## src/rtl/coord_disp_pkg.sv

```systemverilog
// Shared constants, FSM encoding and input saturation for the coordinate BCD capture block.
package coord_disp_pkg;

    localparam int BCD_DIGITS = 4;
    localparam int BIN_W      = 14;
    localparam int BCD_W      = 4 * BCD_DIGITS;
    localparam int MAX_DISP   = 9999;
    localparam int BITCNT_W   = $clog2(BIN_W);

    typedef enum logic [1:0] {
        IDLE  = 2'd0,
        LOAD  = 2'd1,
        SHIFT = 2'd2,
        DONE  = 2'd3
    } state_t;

    typedef struct packed {
        logic             ovf;
        logic [BIN_W-1:0] value;
    } sat_t;

    // Negative or too-large values clamp to the largest displayable number.
    function automatic sat_t saturate(input logic [31:0] v);
        sat_t r;
        if (v[31] || (v > 32'(MAX_DISP))) begin
            r.ovf   = 1'b1;
            r.value = BIN_W'(MAX_DISP);
        end else begin
            r.ovf   = 1'b0;
            r.value = v[BIN_W-1:0];
        end
        return r;
    endfunction

endpackage

```

## src/rtl/bcd_dd_step.sv

```systemverilog
// One combinational double-dabble step: add-3 correction per digit, then shift in one binary bit.
module bcd_dd_step
    import coord_disp_pkg::*;
(
    input  logic [BCD_W-1:0] scratch,
    input  logic             bit_in,
    output logic [BCD_W-1:0] scratch_next
);

    logic [BCD_W-1:0] adjusted;

    // Each digit is corrected independently; the +3 never exceeds 4 bits for digits 5..9.
    generate
        for (genvar gi = 0; gi < BCD_DIGITS; gi++) begin : g_digit
            assign adjusted[gi*4 +: 4] = (scratch[gi*4 +: 4] >= 4'd5)
                                         ? scratch[gi*4 +: 4] + 4'd3
                                         : scratch[gi*4 +: 4];
        end
    endgenerate

    assign scratch_next = {adjusted[BCD_W-2:0], bit_in};

endmodule

```

## src/rtl/coord_bcd_capture.sv

```systemverilog
// Periodically snapshots x/y coordinates, converts them to packed BCD and publishes both atomically.
module coord_bcd_capture
    import coord_disp_pkg::*;
#(
    parameter int REFRESH_CYCLES = 1_000_000
) (
    input  logic             Clk,
    input  logic             Reset,
    input  logic [31:0]      xCoord,
    input  logic [31:0]      yCoord,
    output logic [BCD_W-1:0] xBcd,
    output logic [BCD_W-1:0] yBcd,
    output logic             xOvf,
    output logic             yOvf,
    output logic             busy,
    output logic             updated
);

    localparam int CNT_W = $clog2(REFRESH_CYCLES);

    logic [CNT_W-1:0]    cnt_reg;
    logic                tick;
    state_t              state_reg;
    state_t              state_next;
    logic [BITCNT_W-1:0] bit_cnt_reg;
    logic [BIN_W-1:0]    x_bin_reg;
    logic [BIN_W-1:0]    y_bin_reg;
    logic [BCD_W-1:0]    x_scr_reg;
    logic [BCD_W-1:0]    y_scr_reg;
    logic [BCD_W-1:0]    x_scr_next;
    logic [BCD_W-1:0]    y_scr_next;
    logic                x_ovf_reg;
    logic                y_ovf_reg;
    sat_t                x_sat;
    sat_t                y_sat;

    assign tick  = (cnt_reg == CNT_W'(REFRESH_CYCLES - 1));
    assign x_sat = saturate(xCoord);
    assign y_sat = saturate(yCoord);

    always_ff @(posedge Clk or posedge Reset) begin
        if (Reset) begin
            cnt_reg <= '0;
        end else if (tick) begin
            cnt_reg <= '0;
        end else begin
            cnt_reg <= cnt_reg + 1'b1;
        end
    end

    always_ff @(posedge Clk or posedge Reset) begin
        if (Reset) begin
            state_reg <= IDLE;
        end else begin
            state_reg <= state_next;
        end
    end

    always_comb begin
        state_next = state_reg;
        busy       = 1'b0;
        updated    = 1'b0;
        case (state_reg)
            IDLE: begin
                if (tick) state_next = LOAD;
            end
            LOAD: begin
                busy       = 1'b1;
                state_next = SHIFT;
            end
            SHIFT: begin
                busy = 1'b1;
                if (bit_cnt_reg == '0) state_next = DONE;
            end
            DONE: begin
                updated    = 1'b1;
                state_next = IDLE;
            end
            default: state_next = IDLE;
        endcase
    end

    bcd_dd_step u_x_step (
        .scratch      (x_scr_reg),
        .bit_in       (x_bin_reg[BIN_W-1]),
        .scratch_next (x_scr_next)
    );

    bcd_dd_step u_y_step (
        .scratch      (y_scr_reg),
        .bit_in       (y_bin_reg[BIN_W-1]),
        .scratch_next (y_scr_next)
    );

    // Outputs are written on the final shift edge so they are valid in the DONE cycle with updated.
    always_ff @(posedge Clk or posedge Reset) begin
        if (Reset) begin
            bit_cnt_reg <= '0;
            x_bin_reg   <= '0;
            y_bin_reg   <= '0;
            x_scr_reg   <= '0;
            y_scr_reg   <= '0;
            x_ovf_reg   <= 1'b0;
            y_ovf_reg   <= 1'b0;
            xBcd        <= '0;
            yBcd        <= '0;
            xOvf        <= 1'b0;
            yOvf        <= 1'b0;
        end else begin
            case (state_reg)
                LOAD: begin
                    x_bin_reg   <= x_sat.value;
                    y_bin_reg   <= y_sat.value;
                    x_ovf_reg   <= x_sat.ovf;
                    y_ovf_reg   <= y_sat.ovf;
                    x_scr_reg   <= '0;
                    y_scr_reg   <= '0;
                    bit_cnt_reg <= BITCNT_W'(BIN_W - 1);
                end
                SHIFT: begin
                    x_scr_reg   <= x_scr_next;
                    y_scr_reg   <= y_scr_next;
                    x_bin_reg   <= {x_bin_reg[BIN_W-2:0], 1'b0};
                    y_bin_reg   <= {y_bin_reg[BIN_W-2:0], 1'b0};
                    bit_cnt_reg <= bit_cnt_reg - 1'b1;
                    if (bit_cnt_reg == '0) begin
                        xBcd <= x_scr_next;
                        yBcd <= y_scr_next;
                        xOvf <= x_ovf_reg;
                        yOvf <= y_ovf_reg;
                    end
                end
                default: ;
            endcase
        end
    end

endmodule

```

## config.mk

```make
export PLATFORM = asap7
export DESIGN_NAME = coord_bcd_capture
export DESIGN_NICKNAME = d
export VERILOG_FILES = /design/src/rtl/coord_disp_pkg.sv /design/src/rtl/bcd_dd_step.sv /design/src/rtl/coord_bcd_capture.sv
export SDC_FILE = /design/constraint.sdc
export NUM_CORES = 1
export LEC_CHECK = 0
export ABC_CLOCK_PERIOD_IN_PS = 680
export BUFFER_PORTS_ARGS = -buffer_cell BUFx2_ASAP7_75t_R
export CAP_MARGIN = 25
export CORE_AREA = 1 1 19.6 12.4
export CORNER = TC
export CTS_CLUSTER_SIZE = 25
export DETAILED_ROUTE_END_ITERATION = 7
export DIE_AREA = 0 0 20.6 13.4
export PLACE_DENSITY_LB_ADDON = 0.1
export SYNTH_ARGS = -nofsm -noshare
export SYNTH_HDL_FRONTEND = slang
export SYNTH_HIERARCHICAL = 1
export SYNTH_MINIMUM_KEEP_SIZE = 0
export SYNTH_SLANG_ARGS = --single-unit
export TNS_END_PERCENT = 30
```

## constraint.sdc

```tcl
# times in ps, capacitances in fF
create_clock -name Clk -period 680 [get_ports Clk]
set_input_delay 136 -clock Clk [delete_from_list [all_inputs] [get_ports Clk]]
set_output_delay 136 -clock Clk [all_outputs]
set_load 0.5 [all_outputs]
```

==> Word level (Yosys, flattened, before mapping) <==
Cells that the tools add are included.
{ "word_totals": {"in_bits": 66, "out_inout_bits": 36, "regBits": 122} }
{ "classes": {"eq_ne": 6, "order_cmp": 10, "n_mux": 21, "n_reduce_logical": 8, "n_addsub": 10} }
{ "op_table": {"columns": ["operator", "n"], "rows": [
  ["> comparator 32 x 14 -> 1 bit (second input constant)", 2],
  ["case mux 16 bit (2 select lines)", 2],
  ["case mux 14 bit (2 select lines)", 2],
  [">= comparator 4 x 3 -> 1 bit (second input constant)", 8],
  ["two-way mux 15 bit", 2],
  ["adder 4 x 2 -> 4 bit (second input constant)", 6],
  ["two-way mux 4 bit", 6],
  ["adder 20 x 1 -> 20 bit (second input constant)", 1],
  ["equality test 20 bit (second input constant)", 1],
  ["two-way mux 20 bit", 1],
  ["case mux 2 bit (4 select lines)", 1],
  ["case mux 4 bit (2 select lines)", 1],
  ["adder 3 x 2 -> 3 bit (second input constant)", 2],
  ["two-way mux 3 bit", 2],
  ["equality test 2 bit (second input constant)", 2],
  ["logical NOT 4 bit", 1],
  ["two-way mux 2 bit", 2],
  ["!= test 2 bit (second input constant)", 2],
  ["AND reduction 2 bit", 2],
  ["subtractor 4 x 1 -> 4 bit (second input constant)", 1],
  ["equality test 2 x 1 -> 1 bit (second input constant)", 1],
  ["logical NOT 2 bit", 1],
  ["logical OR 1 bit", 2],
  ["two-way mux 1 bit", 2],
  ["2 further kinds", 2]
]} }

==> Longest topological paths before layout <==
Gate-level depths: netlist of the first run.
{ "logic_depth": {"word_depth": 4, "mapped_depth": 7, "depth_no_buf": 7} }

==> Modules after synthesis <==
Netlist of the first run, hierarchy kept.
{ "by_module_without_submodules": {"columns": ["module", "n_inst", "area_per_inst_um2", "cells_per_inst", "seq_area_each_um2"], "rows": [
  ["coord_bcd_capture", 1, 92.452, 647, 46.248],
  ["bcd_dd_step", 2, 4.753, 49, 0.000]
]} }

==> Least setup slack after synthesis of the first run <==
Ideal clock, no wire load.
{ "synth_timing": {"path_kind": "register to output", "start": "register state_reg[1]", "end": "output port busy", "path_slack_ps": 349.6, "path_stages_with_launch": 6, "n_path_buf": 1, "t_arrival_ps": 194.4, "required_ps": 544.0, "cell_sequence": "DFFASRHQNx1 -> INVx1 -> AND2x2 -> NOR2x1 -> BUFx2 -> INVx1"} }
{ "synth_via": {"elab_chain_len": 3, "elab_cells_between_ends": 4, "cone_classes": "eq/ne (2); mux (1); reduce/logical (1)"} }
{ "synth_rtl": {"columns": ["element", "line", "source"], "rows": [
  ["from (decl)", "coord_bcd_capture.sv:23", "state_t state_reg;"],
  ["from (signal assigned)", "coord_bcd_capture.sv:55", "state_reg <= state_next;"],
  ["equality test 2 bit / equality test 2 x 1 -> 1 bit (equally long branches)", "coord_bcd_capture.sv:63", "case (state_reg)"],
  ["OR reduction 2 bit (no line) (*)", null, null],
  ["two-way mux 1 bit (*)", "coord_bcd_capture.sv:63", null],
  ["to (decl)", "coord_bcd_capture.sv:15", "output logic busy,"]
]} }
Mark *: on every way between the ends. The rest lies on a longest branch, timed or not.

==> Worst setup path after layout of the first run <==
Same ends and word-level chain as after synthesis.

==> results of run 1 <==
## worst max path at each step
stage                            endpoint  cells past startpoint  slack [ps]
6_report                             busy                      6         113
5_1_grt                              busy                      6          90
4_1_cts                              busy                      6         116
3_5_place_dp                         busy                      6         207
3_3_place_gp                         busy                      6         207
2_1_floorplan  bit_cnt_reg[0]$_DFFE_PP0P_                      1         216
## worst max-delay path: cells and delay by family (launching register included)
family	cells	cell delay, ps
and+or+nand+nor	2	160
buffers and inverters	4	115
DFF	1	61
## cell usage after synthesis, drive strengths merged
cell	count
AO221	16
XOR2	14
OA211	18
AO22	22
OA31	1
AND4	5
XNOR2	1
DFFASRHQN	122
OR5	9
AND3	39
AO32	1
NOR3	4
AO21	78
OA21	55
OAI21	19
BUF	40
AND2	24
OR2	16
AOI21	8
OR3	15
INV	116
TIEHI	1
OR4	27
AOI22	4
NAND2	47
NOR2	43
## cell type report
cell class | count | area, um2
multi-input combinational | 466 | 47.4
sequential | 122 | 46.2
tap | 82 | 2.39
clock buffer | 22 | 4.07
fill | 1088 | 84.4
timing repair buffer | 109 | 9.11
inverter | 116 | 5.23
tie | 122 | 5.34
clock inverter | 10 | 0.802
## per-layer routing
layer	global-route usage, %	share of wire [%]	vias to the layer above
M7	0	0	-
M6	0	0	0
M1	-	-	2835
M5	2.26	2.9	0
M2	21.8	41	4060
M4	4.06	11	60
M3	16.9	45	457
## layout by cell type (no fill, tap or decap), drive strengths merged
| master | count |
|---|---|
| AND3 | 39 |
| OA31 | 1 |
| AOI22 | 4 |
| XOR2 | 14 |
| AO21 | 78 |
| AOI21 | 8 |
| OR2 | 16 |
| OR5 | 9 |
| INV | 126 |
| AND4 | 5 |
| BUF | 131 |
| TIEHI | 122 |
| AND2 | 24 |
| AO32 | 1 |
| DFFASRHQN | 122 |
| XNOR2 | 1 |
| OAI21 | 19 |
| NAND2 | 47 |
| NOR2 | 43 |
| AO22 | 22 |
| OR3 | 15 |
| OA211 | 18 |
| NOR3 | 4 |
| OR4 | 27 |
| OA21 | 55 |
| AO221 | 16 |
## cell families (layout without fill, tap and decap cells)
group / after synthesis / in the layout / share of synthesized area, %
AOI/OAI and AO/OA: 222 / 222 / 23.5
xor gates and xnor gates: 15 / 15 / 2.36
buffers and inverters: 156 / 257 / 8.09
DFF: 122 / 122 / 45.4
other: 1 / 122 / 0.0429
and+or+nand+nor: 229 / 229 / 20.7
## where the power goes
group	leakage, nW	internal (mW)	switching [mW]
Combinational	78.1	0.00687	0.0133
Sequential	17.6	0.118	0
Clock	6.85	0.127	0.0925
Total	102	0.252	0.106
==> metrics.md, run 1 <==
| Metric | Value |
|---|---|
| Design Power | `358 uW` |
| Clock sinks | `122` |
| Final min period | `567 ps` |
| Share of cells above drive strength 1 | `29.5%` |
| Pin count of the biggest net entering global routing | `90` |
| Post-CTS setup buffers | `0` |
| Row count | `41` |
| # nets final | `1020` |
| Max Cap Violations | `0` |
| Post-Synthesis Mean Instance Area | `0.137 um2` |
| Vias/cell | `7.07` |
| Maximum vdd drop | `1.43 mV` |
| Final hold vios | `0` |
| Synth Cell Area | `102 um2` |
| Fin cells | `1049` |
| Setup tns final | `0 ps` |
| Vias in the first global route | `6788` |
| M4 routed WL | `219 um` |
| Worst setup path category | `flop to output port` |
| Wire per inst | `1.92 um` |
| Worst hold slack | `59.2 ps` |
| Port bufs | `101` |
| P_leak | `102 nW` |
| First-pass GRT wire length | `3.29 mm` |
| Vias | `7412` |
| TritonCTS buffer count | `17` |
| Die width | `20.6 um` |
| CP endpoint kind | `output port` |
| Hold-fix buffers, CTS | `0` |
| Cells taking the most area after synthesis | `DFFASRHQNx1, AO21x1, OA21x2` |
| CORE AREA | `205 um2` |
| WL M3 | `917 um` |
| Max-slew violation count | `0` |
| Final Wtd Congestion | `0.538` |
| Post-cts resize count | `0` |
| RSZ-0062 raised after global routing | `no` |
| Gate Count Post-Synth | `745` |
| CP max stage delay | `92 ps` |
| Final wirelength | `2.02 mm` |
| Worst clock skew | `5.94 ps` |
| DP Cell Count | `1015` |
| Clk Tree Root Cell | `BUFx4` |
| Clk buf depth | `2` |
| Seq/Total Area, Yosys | `45.4%` |
| Die height | `13.4 um` |
| Relative slew margins | `34.5%` |
| Reg-to-reg slack, setup | `267 ps` |
| First-pass DRT Iterations | `6` |
| Fin crit share | `83.3%` |
| Status | `finished, final reports clean` |
| WL M2 | `822 um` |
| R2r startpoint | `state_reg[1]$_DFFE_PP0P_` |
| H-tree depth | `4` |
| Starting Density | `49.7%` |
| Die ar. | `276 um2` |
| Share of Yosys cell area claimed by the top area cell type | `45.4%` |
| Reg2Reg Capture Point | `yBcd[11]$_DFFE_PP0P_` |
| Initial DRC Count | `217` |
| Ys Warns | `34` |
| Crit-path cells | `INVx1, BUFx3, AND2x2, NOR2x1, INVx1, BUFx2` |
| Seq cells post-synth | `122` |
| Ports | `102` |
| Placement Setup Slack | `207 ps` |
| Setup ws final | `113 ps` |
| Power Density | `2970 nW/um2` |
| Hold Path Sink | `x_ovf_reg$_DFFE_PP0P_` |
| Final setup fails | `0` |
| Netlist cell types | `33` |
| DRC violations left | `0` |
| R2R cell count | `5` |
| Crit-path most repeated cell | `INVx1` |
| Worst-path clk slew | `16 ps` |
| Fmax | `1760 MHz` |
| CP arrival | `431 ps` |
| Fin util | `58.8%` |
| Kind of start point of the critical path | `flop` |
| Hold path cells | `1` |
| Clock Latency Late Sink | `86 ps` |
| CP Data Required Time | `544 ps` |
| CP Max Fanout | `42` |
| Hold wc startpoint | `x_ovf_reg$_DFFE_PP0P_` |
| CTS tree | `done` |
| Synthesis-to-layout area growth | `18.3%` |
| Leading area contributor after synthesis | `DFFASRHQNx1` |
| Fin area | `121 um2` |
| Crit path from | `state_reg[1]$_DFFE_PP0P_` |
| Number of flip-flops in the largest register | `20` |
| HPWL after DPL | `1.39 mm` |
| Post-route ant nets | `0` |
| GRT overflow | `0` |
| Overall routing resource usage | `9.11%` |
| Diode count | `0` |
| Dpl cell area | `115 um2` |
| Hold Crit Class | `flop to flop` |
| Slew at the pin closest to its max-slew limit | `209 ps` |
| Slowest CP cell | `NOR2x1` |
No activity file was read; power rests on OpenSTA's default activity.
==> run 2, diff against run 1 <==
ABC_AREA = 1   (was unset)
ABC_CLOCK_PERIOD_IN_PS = 550   (was 680)
CORE_AREA = 1 1 19.8 12.5   (was 1 1 19.6 12.4)
DIE_AREA = 0 0 20.8 13.5   (was 0 0 20.6 13.4)
clock period = 550 ps   (was 680 ps; I/O delays follow)
==> run 2 against run 1 <==
  * Setup slack lost 16 ps
  * Non-clock buffer count shrank 4
  * Sequential power is 37% higher
  * Critical endpoint unchanged
==> metrics.md, run 2 <==
| Metric | Value |
|---|---|
| Initial DRC Count | `166 (-24%)` |
| Number of flip-flops in the largest register | `20 (unchanged)` |
| First-pass DRT Iterations | `3 (-3)` |
| Diode count | `0 (unchanged)` |
| WL M2 | `796 um (-3.2%)` |
| Vias | `6834 (-7.8%)` |
| GRT overflow | `0 (unchanged)` |
| RSZ-0062 raised after global routing | `no` |
| Fin area | `123 um2 (+1.9%)` |
| Port bufs | `101 (unchanged)` |
| M4 routed WL | `156 um (-29%)` |
| Die height | `13.5 um (+0.75%)` |
| Most used cells in the layout excluding fill and tap cells | `INVx1, DFFASRHQNx1, TIEHIx1, BUFx2, NOR2x1` |
| Synth cell count leaders | `INVx1, DFFASRHQNx1, NOR2x1` |
| Ys Warns | `34 (unchanged)` |
| Clock share of power | `61.8% (+0.4 points)` |
| Switching part of the total power | `25.3% (-4.2 points)` |
| Synthesis-to-layout area growth | `17.9%` |
| WL M3 | `796 um (-13%)` |
| Placement Setup Slack | `186 ps (-21.0 ps)` |
| Setup tns final | `0 ps (unchanged)` |
| Post-synth top flop | `DFFASRHQNx1` |
| Kind of start point of the critical path | `flop` |
| Die width | `20.8 um (+0.97%)` |
| Slew at the pin closest to its max-slew limit | `225 ps (+15.4 ps)` |
| Starting Density | `49.0% (-0.69 points)` |
| Int Pwr | `375 uW (+48%)` |
| Netlist cell types | `31 (-6.1%)` |
| CP Data Required Time | `440 ps (-104 ps)` |
| Maximum vdd drop | `2.11 mV (+47%)` |
| Clock sinks | `122 (unchanged)` |
| Seq cells post-synth | `122 (unchanged)` |
| Power Density | `4080 nW/um2 (+37%)` |
| Share of Yosys cell area claimed by the top area cell type | `44.4% (-0.98 points)` |
| Final Wtd Congestion | `0.535 (-0.54%)` |
| CP arrival | `343 ps (-88 ps)` |
| Gate Count Post-Synth | `737 (-1.1%)` |
| Dpl cell area | `117 um2 (+1.6%)` |
| H-tree depth | `4 (unchanged)` |
| Fmax | `2210 MHz` |
| Die ar. | `281 um2 (+1.7%)` |
| DP Cell Count | `1018 (+0.30%)` |
| Wire per inst | `1.72 um (-11%)` |
| Clk Tree Root Cell | `BUFx4` |
| Sw power | `127 uW (+20%)` |
| Max-slew violation count | `0 (unchanged)` |
| Async SR Flop Fraction | `100% (unchanged)` |
| Slowest CP cell | `DFFASRHQNx1` |
| Post-route ant nets | `0 (unchanged)` |
| Status | `finished, final reports clean` |
| Final setup fails | `0 (unchanged)` |
| Clock Latency Late Sink | `84 ps (about the same)` |
| Post-cts resize count | `0 (unchanged)` |
| # nets final | `1020 (unchanged)` |
| Post-CTS setup buffers | `0 (unchanged)` |
| Overall routing resource usage | `8.16% (-0.95 points)` |
| Synth Cell Area | `104 um2 (+2.2%)` |
| Final wirelength | `1.81 mm (-10%)` |
| Post-Synthesis Mean Instance Area | `0.141 um2 (+3.3%)` |
| Ports | `102 (unchanged)` |
| CP top delay family | `simple AND/OR/NAND/NOR gates` |
| Final min period | `453 ps` |
| Setup ws final | `97.5 ps (-15.8 ps)` |
| Row count | `42 (+2.4%)` |
| Crit-path cells | `NOR2x1, NOR2x2, INVx3, BUFx2` |
| Design Power | `502 uW (+40%)` |
| Seq/Total Area, Yosys | `44.4% (-0.98 points)` |
| Max Cap Violations | `0 (unchanged)` |
| Logic gate share of total power | `6.0% (+0.4 points)` |
| TritonCTS buffer count | `17 (unchanged)` |
| Seq pwr share | `32.3% (-0.7 points)` |
| CTS tree | `done` |
| Final hold vios | `0 (unchanged)` |
| Leading area contributor after synthesis | `DFFASRHQNx1` |
| Pin count of the biggest net entering global routing | `75 (-17%)` |
| CP Max Fanout | `15 (-64%)` |
| First-pass GRT wire length | `2.98 mm (-9.6%)` |
| CP max stage delay | `91 ps (about the same)` |
| DRC violations left | `0 (unchanged)` |
| Share of cells above drive strength 1 | `21.8% (-7.7 points)` |
| Relative slew margins | `29.7% (-4.8 points)` |
| Most numerous cell in the Yosys netlist | `INVx1` |
| Fin crit share | `82.3%` |
| HPWL after DPL | `1.29 mm (-7.0%)` |
| Vias in the first global route | `6281 (-7.5%)` |
| Most common cell after layout, fill and taps aside | `INVx1` |
| Hold-fix buffers, CTS | `0 (unchanged)` |
| Hold Crit Class | `input port to flop` |
| Worst path bufs/invs | `2 (-2)` |
| Vias/cell | `6.50 (-8.0%)` |
| CP endpoint kind | `output port` |
| Worst-path clk slew | `14 ps (-2 ps)` |
| CORE AREA | `212 um2 (+3.6%)` |
| Cells taking the most area after synthesis | `DFFASRHQNx1, NOR2x1, INVx1` |
| Worst clock skew | `5.48 ps (-0.457 ps)` |
| P_leak | `94.1 nW (-8.2%)` |
| Fin cells | `1051 (+0.19%)` |
| Worst setup path category | `flop to output port` |
| Clk buf depth | `2 (unchanged)` |
==> run 2: cell count changes after synthesis, sizes merged, moves of 15 or more <==
cell | previous run | this run
AOI21 | 8 | 31
AO221 | 16 | 0
OAI21 | 19 | 44
OA211 | 18 | 0
INV | 116 | 141
OR4 | 27 | 0
NOR2 | 43 | 107
NAND3 | 0 | 15
OA21 | 55 | 3
AOI211 | 0 | 16
AO21 | 78 | 49
AND3 | 39 | 12
==> run 2: cells by family (layout without fill, tap and decap cells) <==
logic type	Yosys count	count (layout)	synth area share, %
DFF	122	122	44.4
and+or+nand+nor	234	234	22.1
buffers and inverters	169	278	8.73
other	1	122	0.0420
AOI/OAI and AO/OA	194	194	22.1
xor gates and xnor gates	17	17	2.64
==> run 2: worst paths after layout <==
check                                    startpoint                       end  slack (ps)  cells after the start
setup reg to reg           state_reg[0]$_DFFE_PP0P_      xBcd[10]$_DFFE_PP0P_         182                      5
hold / removal                            yCoord[5]  y_bin_reg[5]$_DFFE_PP0P_          47                      3
max in group asynchronous                     Reset       xBcd[5]$_DFFE_PP0P_         392                      3
setup / recovery           state_reg[0]$_DFFE_PP0P_                      busy          97                      4
min in group asynchronous                     Reset       yBcd[3]$_DFFE_PP0P_          53                      2
hold reg to reg                cnt_reg[0]$_DFF_PP0_      cnt_reg[0]$_DFF_PP0_          55                      0
==> run 2: layer usage <==
metal / up-vias / track usage (%) / part of all wire [%]
M2: 3776 / 20.7 / 44
M4: 77 / 3.66 / 8.6
M7: - / 0 / 0
M5: 0 / 2.03 / 3.2
M1: 2678 / - / -
M3: 303 / 14.0 / 44
M6: 0 / 0 / 0
==> run 2: layout make-up <==
type,instances,area [um2]
Tap cell,84,2.45
Sequential cell,122,46.2
Timing Repair Buffer,105,8.06
Tie cell,122,5.34
Clock inverter,2,0.160
Clock buffer,30,5.51
Fill cell,1174,89.6
Inverter,141,6.28
Multi-Input combinational cell,445,48.8
==> run 2: tightest hold or removal path, stage by stage <==
cell and delay (ps):
BUFx2 16, INVx1 9, OAI21x1 9
==> run 2: power by group through the flow <==
stage	Clock (mW)	Sequential [mW]	Combinational [mW]
global placement	0	0.166	0.0291
finish	0.310	0.162	0.0299
detailed placement	0	0.166	0.0291
floorplan	0	0.166	0.0170
global route	0.323	0.162	0.0320
CTS	0.313	0.162	0.0291
==> run 2: stage by stage <==
step / hold slack [ps] / util (%)
after floorplan: 50.9 / -
after global placement: 52.5 / 55.0
after detailed placement: 52.8 / 55.0
after CTS: 44.6 / 57.7
after global routing: 42.2 / 57.8
final: 46.9 / 57.8
==> run 3, diff against run 2 <==
ABC_CLOCK_PERIOD_IN_PS = 419   (was 550)
clock period = 419 ps   (was 550 ps; I/O delays follow)
==> run 3 against run 2 <==
  * Design area barely moved
  * Highest routed layer unchanged
  * Cell count increased by 0.38%
  * Wire length rose by 1.5%
  * Largest power group unchanged
  * Critical path type unchanged
  * Setup slack worse by 69 ps
  * Largest cell class unchanged
  * Clock power up 28%
  * Sequential share of layout area hardly changed
==> metrics.md, run 3 (same netlist as run 2, synthesis figures left out) <==
| Metric | Value |
|---|---|
| RSZ-0062 raised after global routing | `no` |
| Seq pwr share | `32.8% (+0.5 points)` |
| # nets final | `1024 (+0.39%)` |
| Clk Tree Root Cell | `BUFx4` |
| Max Cap Violations | `0 (unchanged)` |
| M4 routed WL | `152 um (-2.6%)` |
| Pin count of the biggest net entering global routing | `56 (-25%)` |
| CTS tree | `done` |
| Vias | `6844 (+0.15%)` |
| Clk buf depth | `2 (unchanged)` |
| Setup tns final | `0 ps (unchanged)` |
| Hold wc startpoint | `xCoord[11]` |
| Die ar. | `281 um2 (unchanged)` |
| Power Density | `5270 nW/um2 (+29%)` |
| Vias/cell | `6.49 (-0.23%)` |
| Reg2Reg Capture Point | `yBcd[14]$_DFFE_PP0P_` |
| Sw power | `165 uW (+30%)` |
| Clock sinks | `122 (unchanged)` |
| Fin crit share | `93.1%` |
| Fin cells | `1055 (+0.38%)` |
| Worst-path clk slew | `14 ps (about the same)` |
| Status | `finished, final reports clean` |
| Hold Path Sink | `x_bin_reg[11]$_DFFE_PP0P_` |
| Hold-fix buffers, CTS | `0 (unchanged)` |
| H-tree depth | `4 (unchanged)` |
| Relative slew margins | `39.9% (+10 points)` |
| Clock share of power | `61.2% (-0.6 points)` |
| CP endpoint kind | `output port` |
| HPWL after DPL | `1.35 mm (+4.3%)` |
| Worst setup path category | `flop to output port` |
| Post-cts resize count | `0 (unchanged)` |
| Share of cells above drive strength 1 | `22.1% (+0.32 points)` |
| Die width | `20.8 um (unchanged)` |
| Number of flip-flops in the largest register | `20 (unchanged)` |
| Synthesis-to-layout area growth | `17.9% (about the same)` |
| Overall routing resource usage | `8.36% (+0.20 points)` |
| Most used cells in the layout excluding fill and tap cells | `INVx1, DFFASRHQNx1, TIEHIx1, BUFx2, NOR2x1` |
| Final Wtd Congestion | `0.539 (+0.82%)` |
| CP Max Fanout | `24 (+9)` |
| Hold path cells | `3 (unchanged)` |
| WL M3 | `795 um (-0.13%)` |
| WL M2 | `802 um (+0.75%)` |
| First-pass DRT Iterations | `4 (+1)` |
| CP arrival | `306 ps (-36 ps)` |
| Clock Latency Late Sink | `86 ps (+2 ps)` |
| R2R cell count | `5 (unchanged)` |
| Final wirelength | `1.84 mm (+1.5%)` |
| Post-CTS setup buffers | `0 (unchanged)` |
| Final min period | `390 ps` |
| R2r startpoint | `state_reg[1]$_DFFE_PP0P_` |
| Max-slew violation count | `0 (unchanged)` |
| Reg-to-reg slack, setup | `94 ps (-88 ps)` |
| Diode count | `0 (unchanged)` |
| CORE AREA | `212 um2 (unchanged)` |
| Ports | `102 (unchanged)` |
| Final hold vios | `0 (unchanged)` |
| Fmax | `2560 MHz` |
| GRT overflow | `0 (unchanged)` |
| Int Pwr | `482 uW (+29%)` |
| Final setup fails | `0 (unchanged)` |
| Starting Density | `49.0% (unchanged)` |
| Port bufs | `101 (unchanged)` |
| Initial DRC Count | `198 (+19%)` |
| Switching part of the total power | `25.5% (+0.26 points)` |
| First-pass GRT wire length | `3.04 mm (+2.1%)` |
| Kind of start point of the critical path | `flop` |
| Most common cell after layout, fill and taps aside | `INVx1` |
| Hold Crit Class | `input port to flop` |
| Logic gate share of total power | `6.0% (about the same)` |
| Design Power | `648 uW (+29%)` |
| P_leak | `94.4 nW (+0.37%)` |
| Fill count | `1188 (+1.2%)` |
| Row count | `42 (unchanged)` |
| CP Data Required Time | `335 ps (-105 ps)` |
| DP Cell Count | `1023 (+0.49%)` |
| DRC violations left | `0 (unchanged)` |
| Worst hold slack | `20.0 ps (-26.9 ps)` |
| Vias in the first global route | `6440 (+2.5%)` |
| Post-route ant nets | `0 (unchanged)` |
| TritonCTS buffer count | `17 (unchanged)` |
| Die height | `13.5 um (unchanged)` |
| Wire per inst | `1.74 um (+1.2%)` |
| Maximum vdd drop | `2.28 mV (+8.3%)` |
| Slew at the pin closest to its max-slew limit | `192 ps (-32.5 ps)` |
| Worst clock skew | `7.57 ps (+2.09 ps)` |
## run 3: worst max-delay path by stage
| stage | from | to | slack [ps] | depth (start not counted) |
|---|---|---|---|---|
| detailed placement | state_reg[1]$_DFFE_PP0P_ | y_bin_reg[7]$_DFFE_PP0P_ | 103 | 5 |
| finish | state_reg[1]$_DFFE_PP0P_ | busy | 29 | 4 |
| global placement | state_reg[1]$_DFFE_PP0P_ | y_bin_reg[7]$_DFFE_PP0P_ | 107 | 5 |
| floorplan | Reset | bit_cnt_reg[0]$_DFFE_PP0P_ | 8 | 1 |
| global route | state_reg[1]$_DFFE_PP0P_ | busy | 13 | 4 |
| CTS | state_reg[1]$_DFFE_PP0P_ | busy | 26 | 4 |
## run 3: cell type report
cell class | instances | area (um2) | share of cell area [%]
Multi-Input combinational cell | 445 | 48.8 | 39.7
Sequential cell | 122 | 46.2 | 37.6
Timing Repair Buffer | 109 | 8.24 | 6.70
Inverter | 141 | 6.28 | 5.11
Tie cell | 122 | 5.34 | 4.34
Clock buffer | 29 | 5.31 | 4.32
Tap cell | 84 | 2.45 | 1.99
Clock inverter | 3 | 0.219 | 0.178
## run 3: metrics by stage
step / setup slack (ps) / util (%) / cell area (um2)
detailed placement: 103 / 55.2 / 117
global route: 13.3 / 57.8 / 123
floorplan: 7.66 / - / 109
global placement: 107 / 55.2 / 117
finish: 28.9 / 57.8 / 123
CTS: 26.0 / 57.8 / 123
## run 3: power groups by stage
stage / combinational, mW / clock [mW] / sequential [mW]
6_report: 0.0387 / 0.396 / 0.213
5_1_grt: 0.0415 / 0.414 / 0.212
4_1_cts: 0.0386 / 0.401 / 0.213
3_5_place_dp: 0.0386 / 0 / 0.218
3_3_place_gp: 0.0386 / 0 / 0.218
2_1_floorplan: 0.0224 / 0 / 0.218
## run 3: routing by layer
metal | share of wire (%) | track usage [%] | vias up
M3 | 43 | 14.4 | 305
M6 | 0 | 0 | 0
M4 | 8.3 | 2.94 | 83
M5 | 4.6 | 3.09 | 0
M2 | 44 | 21.0 | 3770
M7 | 0 | 0 | -
M1 | - | - | 2686
## run 3: critical path, cell delays in order (launching register included)
cell and delay [ps]:
DFFASRHQNx1 82, NOR2x2 53, NOR2x2 29, INVx3 28
BUFx2 27
